--- src/rtl/mac_seq_ctrl.sv ---
// Job-framed Q-format dot-product sequencer.
// Two-stage round/saturate multiply feeding a saturating accumulator.
module mac_seq_ctrl #(
  parameter int DATA_W = 16,
  parameter int FRAC   = 9,
  parameter int LEN_W  = 8
) (
  input  logic              clk,
  input  logic              rst,
  input  logic              start,
  input  logic [LEN_W-1:0]  len,
  input  logic              in_valid,
  output logic              in_ready,
  input  logic [DATA_W-1:0] in_a,
  input  logic [DATA_W-1:0] in_b,
  output logic              out_valid,
  input  logic              out_ready,
  output logic [DATA_W-1:0] out_data,
  output logic              out_sat,
  output logic              busy
);

  localparam logic [1:0] IDLE  = 2'd0;
  localparam logic [1:0] RUN   = 2'd1;
  localparam logic [1:0] FLUSH = 2'd2;
  localparam logic [1:0] DONE  = 2'd3;

  localparam int PW = 2*DATA_W + 1;

  localparam logic [DATA_W-1:0] MAXV =
    {1'b0, {(DATA_W-1){1'b1}}};
  localparam logic [DATA_W-1:0] MINV =
    {1'b1, {(DATA_W-1){1'b0}}};

  logic [1:0]        state;
  logic [LEN_W-1:0]  len_q;
  logic [LEN_W-1:0]  cnt;
  logic [DATA_W-1:0] acc;
  logic              sat_q;
  logic [DATA_W-1:0] s1_r;
  logic              s1_v;
  logic              s1_sat;

  logic              hs;
  logic              last;

  logic signed [2*DATA_W-1:0] prod;
  logic signed [PW-1:0]       pr;
  logic signed [PW-1:0]       ps;
  logic                       p_ovf;
  logic [DATA_W-1:0]          p_r;

  logic [DATA_W:0]   sum;
  logic              a_ovf;
  logic [DATA_W-1:0] acc_nx;

  assign in_ready  = (state == RUN) && (cnt < len_q);
  assign hs        = in_valid & in_ready;
  assign last      = hs && (cnt == len_q - 1'b1);
  assign out_valid = (state == DONE);
  assign busy      = (state != IDLE);
  assign out_data  = acc;
  assign out_sat   = sat_q;

  // Round half up, then check the shifted value fits DATA_W.
  assign prod = $signed(in_a) * $signed(in_b);
  assign pr   = {prod[2*DATA_W-1], prod}
              + {{(PW-FRAC){1'b0}}, 1'b1,
                 {(FRAC-1){1'b0}}};
  assign ps   = pr >>> FRAC;

  always_comb begin
    p_ovf = ~((&ps[PW-1:DATA_W-1]) |
              (~|ps[PW-1:DATA_W-1]));
    p_r   = ps[DATA_W-1:0];
    if (p_ovf) p_r = ps[PW-1] ? MINV : MAXV;
  end

  assign sum = {acc[DATA_W-1], acc}
             + {s1_r[DATA_W-1], s1_r};

  always_comb begin
    a_ovf  = sum[DATA_W] ^ sum[DATA_W-1];
    acc_nx = sum[DATA_W-1:0];
    if (a_ovf) acc_nx = sum[DATA_W] ? MINV : MAXV;
  end

  always_ff @(posedge clk) begin
    if (rst) begin
      state  <= IDLE;
      len_q  <= '0;
      cnt    <= '0;
      acc    <= '0;
      sat_q  <= 1'b0;
      s1_r   <= '0;
      s1_v   <= 1'b0;
      s1_sat <= 1'b0;
    end else begin
      s1_v <= hs;
      if (hs) begin
        s1_r   <= p_r;
        s1_sat <= p_ovf;
      end
      if (s1_v) begin
        acc   <= acc_nx;
        sat_q <= sat_q | s1_sat | a_ovf;
      end
      case (state)
        IDLE: begin
          if (start) begin
            len_q <= len;
            cnt   <= '0;
            acc   <= '0;
            sat_q <= 1'b0;
            state <= (len == '0) ? DONE : RUN;
          end
        end
        RUN: begin
          if (hs) cnt <= cnt + 1'b1;
          if (last) state <= FLUSH;
        end
        FLUSH: state <= DONE;
        DONE: begin
          if (out_ready) state <= IDLE;
        end
        default: state <= IDLE;
      endcase
    end
  end

endmodule

--- config.mk ---
export PLATFORM = ihp-sg13g2
export DESIGN_NAME = mac_seq_ctrl
export DESIGN_NICKNAME = d
export VERILOG_FILES = /design/src/rtl/mac_seq_ctrl.sv
export SDC_FILE = /design/constraint.sdc
export NUM_CORES = 1
export LEC_CHECK = 0
export BUFFER_PORTS_ARGS = -buffer_cell sg13g2_buf_4
export CAP_MARGIN = 20
export CORE_ASPECT_RATIO = 0.7
export CORE_MARGIN = 20
export CORE_UTILIZATION = 40
export CTS_CLUSTER_SIZE = 4
export DETAILED_ROUTE_END_ITERATION = 10
export SYNTH_ARGS = -nofsm -noshare
export SYNTH_HDL_FRONTEND = slang
export SYNTH_SLANG_ARGS = --single-unit
--- constraint.sdc ---
create_clock -name clk -period 5.9 [get_ports clk]
set_input_delay 0.885 -clock clk [delete_from_list [all_inputs] [get_ports clk]]
set_output_delay 0.885 -clock clk [all_outputs]
set_load 0.05 [all_outputs]
==> Yosys cells after proc, flatten, opt, wreduce, memory -nomap -nowiden <==
Cells that the tools add are included.
{ "op_classes": {"multipliers": 1, "addsub": 4, "n_reduce_logical": 12, "mux": 18, "magnitude_cmp": 1, "eq_ne": 8, "bitwise": 6} }
{ "op_table": {"columns": ["cell", "count"], "rows": [
  ["$mux W16", 7],
  ["$add A32 B10 Y33 const B", 1],
  ["$mul A16 B16 Y32", 1],
  ["$add A16 B16 Y17", 1],
  ["$mux W8", 2],
  ["$pmux W8 S2", 1],
  ["$reduce_and A9 Y1", 1],
  ["$reduce_or A9 Y1", 1],
  ["$add A8 B1 Y8 const B", 1],
  ["$eq A8 B8 Y1", 1],
  ["$logic_not A8 Y1", 1],
  ["$lt A8 B8 Y1", 1],
  ["$mux W2", 4],
  ["$pmux W2 S4", 1],
  ["$sub A8 B1 Y8 const B", 1],
  ["$ne A2 B2 Y1 const B", 3],
  ["$reduce_and A3 Y1", 2],
  ["$eq A2 B2 Y1 const B", 2],
  ["$reduce_bool A2 Y1", 2],
  ["$mux W1", 3],
  ["$or A1 B1 Y1", 3],
  ["$eq A2 B1 Y1 const B", 1],
  ["$logic_and A1 B1 Y1", 2],
  ["$logic_not A2 Y1", 1],
  ["6 further kinds", 6]
]} }
{ "totals": {"elab_cells": 58, "reg_bits": 53, "out_inout_bits": 20, "input_bits": 45} }

==> Logic depth before layout (Yosys ltp) <==
Gate-level depths: netlist of the first run.
{ "depth": {"depth_word": 6, "ltp_mapped": 36, "depth_no_buf": 26} }

==> Worst setup path after synthesis of the first run <==
Ideal clock, no wire load.
{ "synth_path": {"path_kind": "input to register", "startpoint": "input port in_b[4]", "endpoint": "register s1_r[5]", "setup_slack_ps": 1150, "path_stages": 31, "setup_ps": 128, "path_buffers": 5, "arrival_time_ps": 4622, "path_cell_list": "buf_4 nand2_1 xor2_1 xnor2_1 xor2_1 xnor2_1 or3_1 buf_2 and4_1 buf_2 nor4_2 nor4_1 xnor2_1 mux2_1 a221oi_1 or3_1 a21oi_2 a21oi_2 or3_1 a21oi_1 o21ai_1 a21oi_2 o21ai_1 a21oi_1 o21ai_1 xnor2_1 mux2_1 nand2b_2 buf_8 buf_16 o21ai_1"} }
{ "synth_between": {"elab_chain_cells": 6, "word_cells_on_any_way": 8, "cone_classes": "add/sub (1); mul (1); mux (2); bitwise (1); reduce/logical (3)"} }
{ "synth_rtl": {"columns": ["item", "line", "source"], "rows": [
  ["start: declaration", "15", "input logic [DATA_W-1:0] in_b,"],
  ["$mul A16 B16 Y32 (*)", "66", "assign prod = $signed(in_a) * $signed(in_b);"],
  ["$add A32 B10 Y33 (*)", "68", "+ {{(PW-FRAC){1'b0}}, 1'b1,"],
  ["$reduce_or A9 Y1", "74", "(~|ps[PW-1:DATA_W-1]));"],
  ["$logic_not A1 Y1", "74", null],
  ["$or A1 B1 Y1", "73", "p_ovf = ~((&ps[PW-1:DATA_W-1]) |"],
  ["$mux W16 (*)", "76", "if (p_ovf) p_r = ps[PW-1] ? MINV : MAXV;"],
  ["end signal: assignment", "101", "s1_r <= p_r;"],
  ["end: declaration", "40", "logic [DATA_W-1:0] s1_r;"]
]} }
Every way passes the cells marked *; elsewhere a longest branch is shown, timed or not.
A chain may end at the register's enable or synchronous reset.

==> Worst setup path in the final report of the first run <==
{ "layout_path": {"startpoint": "input port in_b[11]", "endpoint": "register s1_r[1]"} }
The elaborated chain is that of the path after synthesis.

==> results of run 1 <==
[path summary, 6_finish.rpt]
check,start,endpoint,slack [ns],depth (start not counted)
max reg2reg,out_data[1],out_data[9],2.17,27
min reg2reg,s1_sat,s1_sat,0.32,2
max,in_b[11],s1_r[1],0.39,32
min,s1_sat,s1_sat,0.32,2
[cell usage after synthesis, types with 43 or more instances]
cell,number
a21oi_1,205
nand4_1,61
nand3_1,71
buf_8,60
or2_1,60
o21ai_1,309
dfrbpq_1,53
xor2_1,142
nand2b_1,95
nor3_1,50
nand2_1,466
a21o_1,88
inv_1,87
nor2_1,201
buf_1,159
xnor2_1,388
and2_1,77
buf_4,43
a22oi_1,88
[kinds of logic (layout without fill, tap and decap cells)]
| kind of cell | after synthesis | count (layout) | share of synthesized area |
|---|---|---|---|
| simple gates | 1219 | 1219 | 0.315 |
| compound gates | 740 | 740 | 0.227 |
| xor+xnor | 530 | 530 | 0.234 |
| buf+inv | 392 | 376 | 0.129 |
| flops | 53 | 53 | 0.0791 |
| mux | 27 | 27 | 0.0149 |
| other cells | 1 | 53 | 0.000221 |
[sequential cells by signal, indices dropped and copies added (netlist names)]
register / count
s1_r: 16
s1_sat: 1
s1_v: 1
out_data: 16
out_sat: 1
cnt: 8
state: 2
len_q: 8
[report_power, final]
group	switching [mW]	internal [mW]	total (mW)
combinational	3.37	2.32	5.68
clock	0.104	0.223	0.330
sequential	0.0297	0.542	0.572
total	3.50	3.08	6.59
[final cells by class]
| class | instances | area, sq um |
|---|---|---|
| Clock inverter | 3 | 16.3 |
| Timing Repair Buffer | 276 | 2520 |
| Multi-Input combinational cell | 2516 | 26000 |
| Inverter | 88 | 481 |
| Fill cell | 5332 | 47800 |
| Sequential cell | 53 | 2600 |
| Clock buffer | 9 | 408 |
| Tie cell | 53 | 385 |
[per-layer routing]
metal,global-route usage,up-vias
Metal1,-,9907
Metal2,0.158,8444
Metal3,0.173,236
Metal4,0.0000801,4
Metal5,0.000757,-
[through the flow]
stage / util / setup TNS [ns]
global placement: 0.397 / 0
detailed placement: 0.397 / 0
global route: 0.404 / -0.00685
CTS: 0.402 / 0
finish: 0.404 / 0
floorplan: - / 0
[timing repair]
action | in CTS | in global routing
endpoints found under the setup margin | 0 | 10
setup buffers | 0 | 16
gates resized for setup | 0 | 3
[worst max-delay path, delay by kind of cell]
family	cells	cell delay (ns)
XOR/XNOR	5	0.77
multiplexers	2	0.40
AND/OR/NAND/NOR	6	1.00
buffers and inverters	6	0.90
AO/OA/AOI/OAI	13	1.56
==> results.json, run 1 <==
{
  "grt_usage": 0.0839,
  "cpPeakStageDelay_ns": 0.30,
  "setup_ws_ns": 0.389,
  "ctsHoldBuffers": 0,
  "status": "finished, final reports clean",
  "drt_iter0_drc": 769,
  "setup_viol": 0,
  "netlist.area_leader.share": 0.172,
  "via_per_inst": 6.20,
  "drtAntennaViolNets": 0,
  "ys_seq_elements": 53,
  "die-area_sq_mm": 0.107,
  "postSynthCellCount": 2962,
  "hold_slack_ns": 0.315,
  "hold_viol": 0,
  "wirelength_um": 70700,
  "slowest_stage": "nand4_1",
  "drv_cap": 0,
  "power.leakage_nw": 3090,
  "grt_overflow": 0,
  "synth_area_leaders": "xnor2_1 17%, nand2_1 10%, o21ai_1 8.5%",
  "hpwl_um": 60600,
  "final_cell_mix": "466 x nand2_1, 388 x xnor2_1, 309 x o21ai_1",
  "cts_sinks": 53,
  "cp_common_cell": "o21ai_1",
  "row_count": 62,
  "synth.distinct_cells": 41,
  "die_w_um": 382,
  "routed_wire_length_per_instance_um": 23.6,
  "firstDrtPassIters": 5,
  "core_sq_mm": 0.0802,
  "drv_fanout": 0,
  "io_pins": 65,
  "htreeDepth": 3,
  "metal3WireLength_um": 39600,
  "antenna_found_initial": 0,
  "finalCriticalPeriod_ns": 5.51,
  "synth-main-ff-cell": "dfrbpq_1",
  "ir_drop_uv": 11400,
  "worstPathArrival_ns": 5.54,
  "tightestPinTransition_ns": 0.508,
  "wl_metal2_um": 29900,
  "synth-seq-area-share": 0.0791,
  "cts_tree": "done",
  "max_freq_ghz": 0.181,
  "cts_buffers": 9,
  "final_nets": 3042,
  "critPathCaptureType": "flip-flop",
  "grt_pass1_vias": 18900,
  "worstHoldPathType": "reg2reg",
  "slew_headroom": 0.798,
  "syn_to_final_growth_pct": -1.30,
  "grt_max_degree": 9,
  "layout-drive-gt1-share": 0.0440,
  "wl_metal4_um": 1080,
  "pwr_density_cell_mw_per_mm2": 203,
  "clock_skew_ns": 0.00371,
  "syn_area_per_cell_sq_um": 11.1,
  "vias": 18600,
  "slew_violations": 0,
  "insertion_delay_ns": 0.16,
  "clockRootBuffer": "buf_16",
  "grt_pass1_wl_um": 111000,
  "cp_data_required_time_ns": 5.93,
  "period_share": 0.934,
  "cts.clk_slew.worst_paths_ns": 0.02,
  "n_tap_cell": 0,
  "instances_no_fill": 2998,
  "dp.cells": 2970,
  "place_congestion": 0.512,
  "syn_area_sq_mm": 0.0328,
  "layout_commonest_cell": "nand2_1",
  "place_area_sq_mm": 0.0319,
  "port_buffers": 64,
  "drc_errors": 0,
  "synth_top_area_cell": "xnor2_1",
  "die_h_um": 280,
  "crit_path_start_kind": "input pin",
  "worstSetupPathType": "in2reg",
  "fin_area_sq_mm": 0.0324,
  "antenna_cells": 0,
  "clockBufferDepth": 2,
  "cp_max_fo": 8,
  "power_mw": 6.59,
  "ys_warn_count": 1,
  "initial_utilization": 0.409,
  "highest_layer": "Metal5",
  "dp_slack_ns": 0.119
}
Power figures use the tool's default switching activity.
==> run 2, diff against run 1 <==
RECOVER_POWER = 50   (was not set)
==> results.json, run 2 (synthesis gave the netlist of run 1 again) <==
{
  "wirelength_um": 70700,
  "vias": 18500,
  "hpwl_um": 60600,
  "insertion_delay_ns": 0.16,
  "initial_utilization": 0.409,
  "worstPathArrival_ns": 5.55,
  "fin_util": 0.402,
  "place_congestion": 0.512,
  "clockRootBuffer": "buf_16",
  "io_pins": 65,
  "metal3WireLength_um": 39500,
  "place_area_sq_mm": 0.0319,
  "wl_metal4_um": 837,
  "die_h_um": 280,
  "die-area_sq_mm": 0.107,
  "max_freq_ghz": 0.181,
  "cts.clk_slew.worst_paths_ns": 0.02,
  "crit_path_start_kind": "input pin",
  "die_w_um": 382,
  "grt_pass1_vias": 18900,
  "hold_slack_ns": 0.316,
  "via_per_inst": 6.19,
  "period_share": 0.935,
  "antenna_found_initial": 0,
  "seq_power_share": 0.087,
  "syn_to_final_growth_pct": -1.72,
  "drt_iter0_drc": 782,
  "clockBufferDepth": 2,
  "grt_overflow": 0,
  "grt_pass1_wl_um": 111000,
  "cp_common_cell": "o21ai_1",
  "dp_slack_ns": 0.119,
  "slowest_stage": "nand4_1",
  "cp_num_buf_inv": 6,
  "slew_violations": 0,
  "drc_errors": 0,
  "n_tap_cell": 0,
  "fin_area_sq_mm": 0.0323,
  "drv_cap": 0,
  "ir_drop_uv": 11400,
  "layout_commonest_cell": "nand2_1",
  "final_cell_mix": "466 x nand2_1, 388 x xnor2_1, 309 x o21ai_1",
  "tightestPinTransition_ns": 0.509,
  "firstDrtPassIters": 5,
  "pwr_density_cell_mw_per_mm2": 204,
  "final_nets": 3042,
  "grt_max_degree": 9,
  "cts_buffers": 9,
  "highest_layer": "Metal5",
  "slew_headroom": 0.797,
  "cts_tree": "done",
  "worstHoldPathType": "reg2reg",
  "status": "finished, final reports clean",
  "power_mw": 6.58,
  "cp_data_required_time_ns": 5.93,
  "finalCriticalPeriod_ns": 5.52,
  "setup_viol": 0,
  "core_sq_mm": 0.0802,
  "grt_usage": 0.0839,
  "ctsHoldBuffers": 0,
  "drv_fanout": 0,
  "cts_sinks": 53,
  "setup_ws_ns": 0.384,
  "drtAntennaViolNets": 0,
  "layout-drive-gt1-share": 0.0374,
  "clock_skew_ns": 0.00384,
  "pwr-share-clk": 0.050,
  "cpPeakStageDelay_ns": 0.30,
  "fill_cells": 5350,
  "wl_metal2_um": 30200,
  "routed_wire_length_per_instance_um": 23.6,
  "htreeDepth": 3,
  "power.switching_mw": 3.50,
  "port_buffers": 64,
  "power.leakage_nw": 3090,
  "critPathCaptureType": "flip-flop",
  "swShare": 0.532,
  "p_int_mw": 3.08,
  "worstSetupPathType": "in2reg",
  "antenna_cells": 0,
  "cp_max_fo": 8,
  "hold_viol": 0,
  "row_count": 62,
  "power_frac_comb": 0.863,
  "path_delay_family": "compound AO/OA/AOI/OAI gates"
}
-- run 2: power groups by stage --
| stage | Sequential [mW] | Combinational [mW] | Clock, mW |
|---|---|---|---|
| finish | 0.572 | 5.68 | 0.329 |
| global route | 0.577 | 6.34 | 0.347 |
| CTS | 0.573 | 5.55 | 0.335 |
| detailed placement | 0.577 | 5.53 | 0 |
| global placement | 0.576 | 5.47 | 0 |
| floorplan | 0.558 | 4.69 | 0 |
-- run 2: path summary, 6_finish.rpt --
path / end / startpoint / depth (start not counted) / slack, ns
min: s1_sat / s1_sat / 2 / 0.32
max: s1_r[1] / in_b[11] / 32 / 0.38
min reg2reg: s1_sat / s1_sat / 2 / 0.32
max reg2reg: out_data[9] / out_data[1] / 27 / 2.17
-- run 2: routing by layer --
metal,vias up,track usage
Metal1,9902,-
Metal2,8419,0.158
Metal3,216,0.173
Metal4,6,0.0000801
Metal5,-,0.000757
-- run 2: through the flow --
step           cells   TNS, ns
2_1_floorplan   3014         0
3_3_place_gp    2970         0
3_5_place_dp    2970         0
4_1_cts         2982         0
5_1_grt         2998  -0.00685
6_report        2998         0
-- run 2: area by class of cell --
class / instances / area (sq um) / area share
clock buffer: 9 / 408 / 0.0126
clock inverter: 3 / 16.3 / 0.000506
inverter: 88 / 481 / 0.0149
multi-input combinational: 2516 / 26000 / 0.806
sequential: 53 / 2600 / 0.0804
tie: 53 / 385 / 0.0119
timing repair buffer: 276 / 2380 / 0.0737
-- run 2: worst min-delay path, stage by stage (launching register included) --
cell	delay, ns
dfrbpq_1	0.18
nand2_1	0.04
a21oi_1	0.05
-- run 2: what timing repair did --
action | CTS | global route
gates resized for setup | 0 | 3
setup buffers | 0 | 16
setup endpoints to repair | 0 | 10
==> run 3, diff against run 2 <==
CORE_UTILIZATION = 45   (was 40)
CTS_BUF_LIST = sg13g2_buf_4 sg13g2_buf_8   (was not set)
==> results.json, run 3 (synthesis gave the netlist of run 1 again) <==
{
  "cts.clk_slew.worst_paths_ns": 0.03,
  "die-area_sq_mm": 0.0965,
  "grt_pass1_wl_um": 111000,
  "dp.cells": 2966,
  "io_pins": 65,
  "place_congestion": 0.504,
  "place_area_sq_mm": 0.0318,
  "antenna_cells": 0,
  "slowest_stage": "o21ai_1",
  "final_cell_mix": "466 x nand2_1, 388 x xnor2_1, 309 x o21ai_1",
  "max_freq_ghz": 0.182,
  "htreeDepth": 3,
  "antenna_found_initial": 0,
  "cts_buffers": 9,
  "insertion_delay_ns": 0.17,
  "via_per_inst": 6.35,
  "worstHoldPathType": "reg2reg",
  "period_share": 0.933,
  "ir_drop_uv": 11200,
  "seq_area_sq_mm": 0.00260,
  "die_w_um": 363,
  "drc_errors": 0,
  "hpwl_um": 61700,
  "syn_to_final_growth_pct": -2.54,
  "drt_iter0_drc": 957,
  "grt_overflow": 0,
  "status": "finished, final reports clean",
  "cp_max_fo": 8,
  "clockRootBuffer": "buf_8",
  "row_count": 59,
  "drv_fanout": 0,
  "wl_metal4_um": 2340,
  "tightestPinTransition_ns": 0.522,
  "crit_path_start_kind": "input pin",
  "critPathCaptureType": "flip-flop",
  "multi_input_area_sq_mm": 0.0260,
  "port_buffers": 64,
  "metal3WireLength_um": 37800,
  "grt_max_degree": 9,
  "ctsHoldBuffers": 0,
  "core_sq_mm": 0.0719,
  "vias": 19000,
  "routed_wire_length_per_instance_um": 24.0,
  "hold_viol": 0,
  "drtAntennaViolNets": 0,
  "worstPathArrival_ns": 5.55,
  "layout-drive-gt1-share": 0.0378,
  "clock_skew_ns": 0.00357,
  "cpPeakStageDelay_ns": 0.38,
  "worstSetupPathType": "in2reg",
  "clockBufferDepth": 2,
  "layout_commonest_cell": "nand2_1",
  "n_tap_cell": 0,
  "fill_cells": 4640,
  "firstDrtPassIters": 5,
  "grt_pass1_vias": 18200,
  "grt_usage": 0.0936,
  "cts_sinks": 53,
  "fin_area_sq_mm": 0.0320,
  "pwr_density_cell_mw_per_mm2": 199,
  "die_h_um": 266,
  "final_nets": 3032,
  "instances_no_fill": 2988,
  "wl_metal2_um": 31300,
  "cp_data_required_time_ns": 5.94,
  "wirelength_um": 71700,
  "finalCriticalPeriod_ns": 5.51,
  "drv_cap": 0,
  "initial_utilization": 0.457,
  "cts_tree": "done",
  "setup_viol": 0,
  "cp_common_cell": "o21ai_1",
  "power.leakage_nw": 2610,
  "slew_headroom": 0.792,
  "slew_violations": 0
}
run 3: cell types whose count changed in the layout (fill, tap and decap cells not counted), sizes merged:
cell	delta
buf	-9
dlygate4sd2	-1
run 3: repair_timing:
item,CTS,global route
setup buffers,0,10
endpoints found under the setup margin,0,8
resized for setup,0,2
run 3: worst paths after layout:
path | from | to | slack, ns | cells after the start
max | in_b[4] | s1_r[2] | 0.39 | 30
min | out_data[8] | out_data[8] | 0.31 | 2
max reg2reg | out_data[1] | out_data[2] | 2.05 | 28
min reg2reg | out_data[8] | out_data[8] | 0.31 | 2
run 3: metal layers:
| layer | GRT usage | vias to the layer above | share of wire |
|---|---|---|---|
| Metal2 | 0.193 | 8503 | 0.44 |
| Metal4 | 0 | 16 | 0.033 |
| Metal5 | 0 | - | 0.0027 |
| Metal3 | 0.182 | 556 | 0.53 |
| Metal1 | - | 9906 | - |
run 3: critical path: cells and delay by family:
family | cells | cell delay, ns
AO/OA/AOI/OAI | 11 | 1.44
XOR/XNOR | 7 | 1.26
AND/OR/NAND/NOR | 6 | 1.07
buffers and inverters | 5 | 0.69
multiplexers | 1 | 0.20
run 3: per-stage QoR:
| stage | power, mW | utilization | TNS, ns | hold slack (ns) | setup slack, ns |
|---|---|---|---|---|---|
| after floorplan | 5.25 | - | 0 | 0.278 | 1.15 |
| final | 6.36 | 0.445 | 0 | 0.313 | 0.395 |
| after global routing | 6.98 | 0.445 | -0.0247 | 0.343 | -0.0209 |
| after global placement | 5.90 | 0.442 | 0 | 0.309 | 0.418 |
| after CTS | 6.27 | 0.445 | 0 | 0.319 | 0.468 |
| after detailed placement | 6.05 | 0.442 | 0 | 0.309 | 0.290 |
run 3: area by class of cell:
cell class                      instances  share of cell area
Multi-Input combinational cell       2516               0.812
Sequential cell                        53              0.0811
Timing Repair Buffer                  266              0.0723
Inverter                               88              0.0150
Tie cell                               53              0.0120
Clock buffer                            9             0.00663
Clock inverter                          3            0.000510
run 3: where the power goes:
group	internal (mW)	switching, mW	total, mW
combinational	2.27	3.31	5.58
clock	0.114	0.0850	0.201
sequential	0.541	0.0291	0.570
